===== config.mk =====
export PLATFORM = asap7
export DESIGN_NAME = poly_ram_loader
export DESIGN_NICKNAME = d
export VERILOG_FILES = /design/src/rtl/poly_ram_loader.sv
export SDC_FILE = /design/constraint.sdc
export NUM_CORES = 1
export LEC_CHECK = 0
export ABC_CLOCK_PERIOD_IN_PS = 299
export BUFFER_PORTS_ARGS = -buffer_cell BUFx2_ASAP7_75t_R
export CAP_MARGIN = 20
export CORE_AREA = 1 1 14 14.2
export CORNER = BC
export DETAILED_ROUTE_END_ITERATION = 10
export DIE_AREA = 0 0 15 15.2
export PLACE_DENSITY = 0.82
export SETUP_SLACK_MARGIN = 15.0
export SYNTH_ARGS = -nofsm -noshare
export SYNTH_HDL_FRONTEND = slang
export SYNTH_SLANG_ARGS = --single-unit

===== constraint.sdc =====
# times in ps, capacitances in fF
create_clock -name clk -period 299 [get_ports clk]
set_input_delay 29.9 -clock clk [delete_from_list [all_inputs] [get_ports clk]]
set_output_delay 29.9 -clock clk [all_outputs]
set_load 10 [all_outputs]

===== src/rtl/poly_ram_loader.sv =====
// Write-side loader for the banked polynomial RAM: takes a valid/ready coefficient stream
// and scatters index j to bank j%NUM_BASE_BANK at address j/NUM_BASE_BANK.
module poly_ram_loader #(
    parameter int COE_WIDTH     = 39,
    parameter int ADDR_WIDTH    = 9,
    parameter int NUM_BASE_BANK = 8
) (
    input  logic                                clk,
    input  logic                                rst_n,
    input  logic                                start,
    input  logic                                abort,
    output logic                                busy,
    output logic                                done,
    input  logic                                in_valid,
    output logic                                in_ready,
    input  logic [COE_WIDTH-1:0]                in_data,
    output logic [NUM_BASE_BANK-1:0]            wea,
    output logic [ADDR_WIDTH*NUM_BASE_BANK-1:0] addra,
    output logic [COE_WIDTH*NUM_BASE_BANK-1:0]  dina
);

    localparam int BANK_BITS = $clog2(NUM_BASE_BANK);
    localparam int IDX_W     = BANK_BITS + ADDR_WIDTH;

    typedef enum logic [1:0] {
        S_IDLE,
        S_LOAD,
        S_FLUSH,
        S_DONE
    } state_t;

    state_t                   state, state_next;
    logic [IDX_W-1:0]         idx, idx_next;
    logic                     accept;
    logic [NUM_BASE_BANK-1:0] wea_next;

    always_ff @(posedge clk or negedge rst_n) begin
        if (!rst_n) begin
            state <= S_IDLE;
            idx   <= '0;
        end else begin
            state <= state_next;
            idx   <= idx_next;
        end
    end

    always_comb begin
        state_next = state;
        idx_next   = idx;
        accept     = 1'b0;
        in_ready   = 1'b0;
        busy       = 1'b0;
        done       = 1'b0;
        case (state)
            S_IDLE: begin
                if (start) begin
                    state_next = S_LOAD;
                    idx_next   = '0;
                end
            end
            S_LOAD: begin
                in_ready = 1'b1;
                busy     = 1'b1;
                // abort takes priority: the beat presented alongside it is not consumed
                if (abort) begin
                    state_next = S_IDLE;
                end else if (in_valid) begin
                    accept   = 1'b1;
                    idx_next = idx + 1'b1;
                    if (idx == '1) begin
                        state_next = S_FLUSH;
                    end
                end
            end
            S_FLUSH: begin
                busy       = 1'b1;
                state_next = S_DONE;
            end
            S_DONE: begin
                done       = 1'b1;
                state_next = S_IDLE;
            end
            default: state_next = S_IDLE;
        endcase
    end

    always_comb begin
        wea_next = '0;
        for (int unsigned k = 0; k < NUM_BASE_BANK; k++) begin
            wea_next[k] = accept && (idx[BANK_BITS-1:0] == BANK_BITS'(k));
        end
    end

    // Address and data are broadcast to every bank; only the enabled bank commits them.
    always_ff @(posedge clk or negedge rst_n) begin
        if (!rst_n) begin
            wea   <= '0;
            addra <= '0;
            dina  <= '0;
        end else begin
            wea <= wea_next;
            if (accept) begin
                addra <= {NUM_BASE_BANK{idx[IDX_W-1:BANK_BITS]}};
                dina  <= {NUM_BASE_BANK{in_data}};
            end
        end
    end

endmodule

==> results of run 1 <==
-- flip-flops by register name (all words and copies together), names as in the netlist --
signal	flops
dina	39
addra	9
idx	12
state	2
wea	8
-- cell families (layout without fill, tap and decap cells) --
group,after synthesis,count (layout),synth area share
buffers and inverters,417,559,0.4116
and+or+nand+nor,88,88,0.1137
DFF,70,70,0.3789
AOI/OAI and AO/OA,61,61,0.08370
xor gates and xnor gates,5,5,0.01145
other,1,70,0.0006246
-- cell type report --
cell class                 count  share of cell area
clock buffer                  14             0.01962
inverter                      64             0.03237
multi-input combinational    154              0.1684
sequential                    70              0.3052
tap                           96             0.03220
tie                           70             0.03522
timing repair buffer         481              0.4070
-- synthesized netlist by cell type --
master       number  area, um2
OR2x2             6     0.5249
INVx2             1    0.05832
AND3x1           11     0.9623
NAND2x1          13      1.137
BUFx3             9     0.7873
OR4x2             1     0.1166
OA21x2           14      1.429
OAI21x1           4     0.4666
OR3x4             1     0.1312
BUFx2           342      24.93
BUFx6f            2     0.2916
NOR2x1            3     0.2624
XOR2x2            5     0.8019
AND4x2            2     0.2333
OR5x1             2     0.2333
AO32x1            1     0.1166
OA211x2           1     0.1166
AND2x2           40      3.499
OR4x1             2     0.2041
INVx1            63      2.756
TIEHIx1           1    0.04374
AO211x2           1     0.2333
AND4x1            2     0.2041
AO21x1           40      3.499
OR3x1             4     0.3499
DFFASRHQNx1      70      26.54
OR3x2             1     0.1021
-- timing repair --
| action | 4_1_cts | 5_1_grt |
|---|---|---|
| hold buffers | 36 | 1 |
| setup buffers | 0 | 0 |
| hold endpoints to repair | 36 | 13 |
-- stage by stage --
step                      hold WS [ps]  std cells
after CTS                        3.679        947
final                            6.005        949
after global placement           44.63        897
after floorplan                  13.00        711
after detailed placement         44.84        897
after global routing             2.211        949
-- path summary, 6_finish.rpt --
check                      startpoint         to  slack (ps)
hold reg to reg                idx[9]  addra[69]          51
setup reg to reg             state[1]    idx[10]          66
hold / removal                  start   state[0]           6
setup / recovery             state[1]    idx[10]          66
max in group asynchronous       rst_n  dina[289]         234
min in group asynchronous       rst_n  dina[298]           9
-- worst max-delay path, delay by kind of cell (launching register included) --
| kind | cells | cell delay, ps |
|---|---|---|
| simple gates | 2 | 55 |
| compound gates | 1 | 28 |
| flops | 1 | 64 |
| buf+inv | 2 | 43 |
| xor+xnor | 1 | 27 |
-- per-layer routing --
layer	GRT usage	vias to the layer above	share of wire
M7	0	-	0
M6	0	0	0
M3	0.1642	555	0.44
M1	-	1957	-
M5	0.06232	0	0.12
M2	0.1770	2665	0.32
M4	0.04208	273	0.12
-- where the power goes --
group	total, mW	switching, mW	internal [mW]
combinational	2.53	2.01	0.524
clock	0.259	0.119	0.140
sequential	0.395	0.0325	0.362
total	3.19	2.16	1.03
==> impl_metrics.toml, run 1 <==
[run_status]
status = "finished clean"

[floorplanning]
core_area_um2 = 168.0
start_util = 0.4169
die-width_um = 15
rows = 48
die_area_um2 = 228.0
num_io_pins = 439
die_h_um = 15.20

[yosys]
syn_inst = 642
synth_warnings = 1
netlist_area_um2 = 70.03
synth_cell_type_count = 27
avgSynthCellArea_um2 = 0.1091
seq_area_frac_synth = 0.3789
ys_ff_latch = 70

[timing]
min_period_ps = 233.0
tns_ps = 0
setup_violations = 0
finalHoldViolCount = 0
drv_slew = 0
clock_skew_ps = 3.460
max_freq_mhz = 4292
worst_pin_slew_ps = 68.20
finalWorstSetupSlack_ps = 66.00
period_share = 0.7793
rsz0062_at_grt = "false"
relSlewSlack = 0.7869

[critical_path]
max_stage_delay_ps = 64
path_cells = "INVx1 > OR4x1 > BUFx3 > AO21x1 > XOR2x2 > AND2x2"
start_kind = "register"
critical_path_class = "reg2reg"
reg2reg_depth = 6
cpMaxStageDelayCell = "DFFASRHQNx1"
worstPathMaxFanout = 18
critPathCaptureType = "register"
arrival_ps = 265
required_ps = 331

[placed_design]
placed_cell_area_um2 = 82.22
place.detailed.hpwl_mm = 1.433
pre_cts_slack_ps = 69.86
portBuffers = 438
routabilityCongestion = 0.5554

[route]
wl_m4_um = 226
drt_iter0_markers = 67
viasPerCell = 5.743
wl_m3_um = 789
vias = 5450
wl_m2_um = 576
antenna_left = 0
routedWlPerCell_um = 1.907
routed_wl_mm = 1.810
drc = 0
first_pass_iters = 3

[final_layout]
ff_latch_area_um2 = 26.54
syn2layout_area_growth_pct = 24.15
fin_area_um2 = 86.94
diodes = 0
final_cell_mix = "BUFx2 (477), DFFASRHQNx1 (70), TIEHIx1 (70)"
final_common_cell = "BUFx2"
nFillCells = 855
multi_input_area_um2 = 14.64
final_util = 0.5176
drive_gt1_frac = 0.6671
nets = 894

[global_route]
grt_pass1_vias = 5088
gr-usage-all-layers = 0.08957
grt_overflow = 0
grt_pass1_wl_mm = 2.616
grt_start_max_net_pins = 71

[cts]
clk_latency_ps = 46
cts-root-to-sink-buffers = 2
post_cts_resize_count = 0
cts_made_buffers = 9
cts_tree = "built"
h-tree-depth = 3
cts_num_sinks = 70
clkTransAtPathRegs_ps = 16
root_buffer = "BUFx4"

[job]
drv_cap = 0

[worst_hold_path]
hp-class = "in2reg"
holdPathStages = 2

[power]
p_leak_nw = 43.13
finalPower_mw = 3.187
ir_drop_v = 0.008434
power_density_mw_per_mm2 = 36650
No activity file was read; power rests on OpenSTA's default activity.
==> run 2, diff against run 1 <==
ABC_AREA = 1   (was unset)
ABC_CLOCK_PERIOD_IN_PS = 228   (was 299)
CORE_AREA = unset   (was 1 1 14 14.2)
CORE_ASPECT_RATIO = 1.1   (was unset)
CORE_MARGIN = 1   (was unset)
CORE_UTILIZATION = 43   (was unset)
DIE_AREA = unset   (was 0 0 15 15.2)
PLACE_DENSITY = 0.84   (was 0.82)
clock period = 228 ps   (was 299 ps; I/O delays follow)
==> impl_metrics.toml, run 2 <==
[critical_path]
startpoint = "state[0]"
reg2reg_depth = 6
critical_path_class = "reg2out"
critPathCaptureType = "primary output"
worstPathMaxFanout = 5
r2r-start = "state[0]"
path_cells = "INVx2 > AND2x4 > BUFx2"
required_ps = 205
max_stage_delay_ps = 59
arrival_ps = 175
r2r_slack_ps = 32
worstSetupEndpoint = "in_ready"
reg2reg_to = "dina[299]"
start_kind = "register"
cpMaxStageDelayCell = "DFFASRHQNx1"

[timing]
min_period_ps = 198.0
clock_skew_ps = 3.089
drv_slew = 0
tns_ps = 0
rsz0062_at_grt = "false"
relSlewSlack = 0.8093
worst_pin_slew_ps = 61.02
max_freq_mhz = 5051
period_share = 0.8683
finalHoldViolCount = 0
setup_violations = 0

[floorplanning]
die_area_um2 = 223.1
core_area_um2 = 162.2
num_io_pins = 439
start_util = 0.4436
rows = 49
die-width_um = 14.33
die_h_um = 15.57

[yosys]
yosys-top-cells-count = "BUFx2 (340), DFFASRHQNx1 (70), INVx1 (70)"
synthTopCellsByArea = "DFFASRHQNx1 (37%), BUFx2 (34%), OA21x2 (6.1%)"
ys_ff_latch = 70
seq_area_frac_synth = 0.3689
synth_top_area_share = 0.3689
synth_warnings = 1
syn_inst = 654
ys.flop_type = "DFFASRHQNx1"
yosysMostFrequentCell = "BUFx2"
synth_top_area_cell = "DFFASRHQNx1"
synthArstFlopShare = 1.000
netlist_area_um2 = 71.94
avgSynthCellArea_um2 = 0.1100
synth_cell_type_count = 27

[placed_design]
place.detailed.hpwl_mm = 1.559
dp_cells = 918
routabilityCongestion = 0.5798
portBuffers = 438

[cts]
cts_made_buffers = 9
clkTransAtPathRegs_ps = 18
root_buffer = "BUFx4"
cts_num_sinks = 70
clk_latency_ps = 47
cts-root-to-sink-buffers = 2
h-tree-depth = 3
cts_tree = "built"
post-cts-setup-buffers = 0

[route]
antenna_left = 0
drt_iter0_markers = 41
routed_wl_mm = 1.940
viasPerCell = 5.740
drc = 0
vias = 5838
routedWlPerCell_um = 1.908
first_pass_iters = 4

[final_layout]
reg_top3 = "dina (39), idx (12), addra (9)"
stdcell_count = 1017
drive_gt1_frac = 0.6561
diodes = 0
final_cell_mix = "BUFx2 (522), INVx1 (70), DFFASRHQNx1 (70), TIEHIx1 (70), NAND2x1 (44)"
largest_register_ffs = 39
largest-register = "dina"
nets = 958
syn2layout_area_growth_pct = 28.50
final_common_cell = "BUFx2"

[power]
power_density_mw_per_mm2 = 81990
ir_drop_v = 0.01988
p_leak_nw = 50.24

[job]
drv_cap = 0

[worst_hold_path]
hp-class = "in2async"

[global_route]
gr-usage-all-layers = 0.1010
grt_pass1_wl_mm = 2.897
grt_start_max_net_pins = 33
grt_pass1_vias = 5516
grt_overflow = 0

[run_status]
status = "finished clean"
run 2: repair_timing:
| action | in CTS | in global routing |
|---|---|---|
| hold buffers | 78 | 5 |
| resized for setup | 0 | 0 |
| hold endpoints to repair | 65 | 5 |
run 2: cell type report:
cell class	count	area, um2
fillers	789	69.74
clock inverters	4	0.3499
inverters	72	3.178
tie cells	70	3.062
well taps	98	2.858
clock buffers	12	1.400
flip-flops and latches	70	26.54
multi-input cells	163	16.34
repair buffers	528	38.71
run 2: worst max-delay path, delay by kind of cell, from the launching register on:
kind	cells	cell delay, ps
flops	1	59
buf+inv	2	45
simple gates	1	20
run 2: power by group:
part	switching (mW)	internal, mW
registers	0.149	0.656
logic	5.10	1.34
clock network	0.174	0.160
total	5.42	2.16
run 2: metrics by stage:
stage | cell area, um2 | setup slack (ps) | total power [mW] | utilization | hold slack, ps
3_3_place_gp | 84.64 | 40.84 | 7.204 | 0.5219 | 38.67
2_1_floorplan | 74.96 | 45.26 | 6.838 | - | 5.897
5_1_grt | 92.44 | 23.97 | 7.717 | 0.5700 | 8.906
6_report | 92.44 | 30.02 | 7.579 | 0.5700 | 11.58
4_1_cts | 92.07 | 29.75 | 7.599 | 0.5677 | 0.003379
3_5_place_dp | 84.64 | 37.81 | 7.236 | 0.5219 | 38.98
run 2: worst min path at each step:
stage / endpoint / cells after the start / slack (ps)
after floorplan: addra[62] / 0 / 6
after global placement: addra[65] / 1 / 39
after detailed placement: addra[65] / 1 / 39
after CTS: dina[279] / 3 / 0.003
after global routing: dina[273] / 4 / 9
final: dina[272] / 4 / 12
run 2: logic make-up after synthesis:
logic type / share of synthesized area
xor gates and xnor gates: 0.002229
AOI/OAI and AO/OA: 0.09992
other: 0.0006080
and+or+nand+nor: 0.1251
buffers and inverters: 0.4033
DFF: 0.3689
run 2: per-layer routing:
metal  global-route usage  wire length, um  vias up
M3                 0.1962              887      614
M6                      0                0        0
M5                0.05330              188        0
M4                0.05331              267      266
M7                      0                0        -
M2                 0.1961              596     2873
M1                      -                -     2085
==> run 3, diff against run 2 <==
ABC_CLOCK_PERIOD_IN_PS = 170   (was 228)
CAP_MARGIN = unset   (was 20)
CORE_UTILIZATION = 38   (was 43)
PLACE_DENSITY = 0.79   (was 0.84)
clock period = 170 ps   (was 228 ps; I/O delays follow)
==> impl_metrics.toml, run 3 (synthesis results as in run 2) <==
[run_status]
status = "finished with violations"
violations = "setup timing"

[global_route]
grt_start_max_net_pins = 24
grt_pass1_vias = 6377
grt_overflow = 0
grt_pass1_wl_mm = 3.549
use_m4 = 0.04487
m2_usage = 0.2127
busiest_layer = "M3"
grt_use_m3 = 0.2482
gr-usage-all-layers = 0.1139

[placed_design]
placed_cell_area_um2 = 87.01
place.detailed.hpwl_mm = 1.497
pre_cts_slack_ps = -0.1994
dp_cells = 943
routabilityCongestion = 0.5539
portBuffers = 438

[cts]
clkTransAtPathRegs_ps = 17
root_buffer = "BUFx4"
cts_made_buffers = 9
cts-root-to-sink-buffers = 2
h-tree-depth = 3
cts_tree = "built"
clk_latency_ps = 47
cts_num_sinks = 70

[route]
routed_wl_mm = 2.995
first_pass_iters = 3
drt_iter0_markers = 116
viasPerCell = 5.989
drc = 0
vias = 6869
routedWlPerCell_um = 2.611
antenna_left = 0

[power]
p_seq_frac = 0.077
finalPower_mw = 14.72
switching_share = 0.5691
power_density_mw_per_mm2 = 102600
clockPowerShare = 0.030
internal-power_mw = 6.344
p_switching_mw = 8.378
ir_drop_v = 0.02511
comb_power_share = 0.893
p_leak_nw = 121.0

[final_layout]
nets = 1081
reg_top3 = "dina (39), idx (12), addra (9)"
diodes = 0
syn2layout_area_growth_pct = 99.49
stdcell_count = 1147
final_cell_mix = "BUFx6f (363), BUFx2 (135), BUFx3 (81)"
largest-register = "dina"
largest_register_ffs = 39
final_common_cell = "BUFx6f"
fin_area_um2 = 143.5
drive_gt1_frac = 0.7858

[timing]
finalHoldViolCount = 0
period_share = 1.056
max_freq_mhz = 5570
finalWorstSetupSlack_ps = -9.546
worst_pin_slew_ps = 57.11
drv_slew = 0
setup_violations = 56
tns_ps = -221.6
relSlewSlack = 0.8215
clock_skew_ps = 3.323
rsz0062_at_grt = "true"
min_period_ps = 179.5

[floorplanning]
die_area_um2 = 248.4
die-width_um = 15.12
rows = 53
num_io_pins = 439
die_h_um = 16.43
core_area_um2 = 187.0
start_util = 0.3847

[critical_path]
required_ps = 205
arrival_ps = 214
start_kind = "register"
max_stage_delay_ps = 47
cp.buffers_inverters = 4
cpMaxStageDelayCell = "DFFASRHQNx1"
worstPathMaxFanout = 7
critPathTopFamily = "buffers and inverters"
critPathCaptureType = "register"
crit_top_cell = "BUFx6f"
critical_path_class = "reg2reg"
path_cells = "BUFx3 > AND2x6 > NAND3x2 > BUFx6f > BUFx6f > BUFx16f > NAND2x2 > OA21x2"

[worst_hold_path]
hp-class = "in2reg"

[job]
drv_cap = 0
[run 3: cell types whose count changed in the layout (fill, tap and decap cells not counted), moves of 40 or more]
cell / change
BUFx12f: +48
BUFx2: -387
BUFx3: +76
BUFx6f: +361
INVx1: -50
INVx3: +40
[run 3: worst paths after layout]
path | from | endpoint | slack [ps] | cells past startpoint
min in group asynchronous | rst_n | dina[276] | 7 | 4
max in group asynchronous | rst_n | dina[301] | 135 | 4
worst min-delay path | abort | state[0] | 5 | 4
worst max-delay path | state[1] | dina[299] | -10 | 8
worst max register to register | state[1] | dina[299] | -10 | 8
worst min register to register | idx[7] | idx[7] | 53 | 2
[run 3: cell type report]
cell class                      count  area, um2
Timing Repair Buffer              643      85.22
Clock inverter                      2     0.1895
Tie cell                           70      3.062
Multi-Input combinational cell    163      18.95
Timing Repair inverter              8     0.4666
Sequential cell                    70      26.54
Inverter                           72      4.520
Fill cell                         610      43.49
Tap cell                          106      3.091
Clock buffer                       13      1.473
[run 3: power groups by stage]
stage                     Clock [mW]  Combinational, mW  Sequential, mW
final                          0.444               13.1            1.14
after global routing           0.464               13.3            1.15
after CTS                      0.441               11.6            1.09
after detailed placement           0               8.70            1.07
after global placement             0               8.66            1.07
after floorplan                    0               8.12            1.06
[run 3: tightest hold or removal path, stage by stage]
cell     delay [ps]
BUFx2            10
INVx1            15
NAND2x2          16
OAI21x1           6
[run 3: routing by layer]
metal / share of wire / vias up / wire length, um
M7: 0 / - / 0
M4: 0.12 / 262 / 351
M6: 0 / 0 / 0
M2: 0.30 / 3615 / 888
M5: 0.084 / 0 / 251
M3: 0.50 / 663 / 1503
M1: - / 2329 / -
[run 3: stage by stage]
stage | hold slack (ps) | util
3_5_place_dp | 29.00 | 0.4653
4_1_cts | 2.393 | 0.6690
5_1_grt | 3.338 | 0.7674
6_report | 5.090 | 0.7674
2_1_floorplan | 0.09650 | -
3_3_place_gp | 28.50 | 0.4653
[run 3: repair_timing]
action,4_1_cts,5_1_grt
endpoints found under the setup margin,454,457
cloned,6,11
hold buffers,82,0
pin swaps,10,10
hold endpoints to repair,57,0
gates resized for setup,887,488
setup buffers,66,24
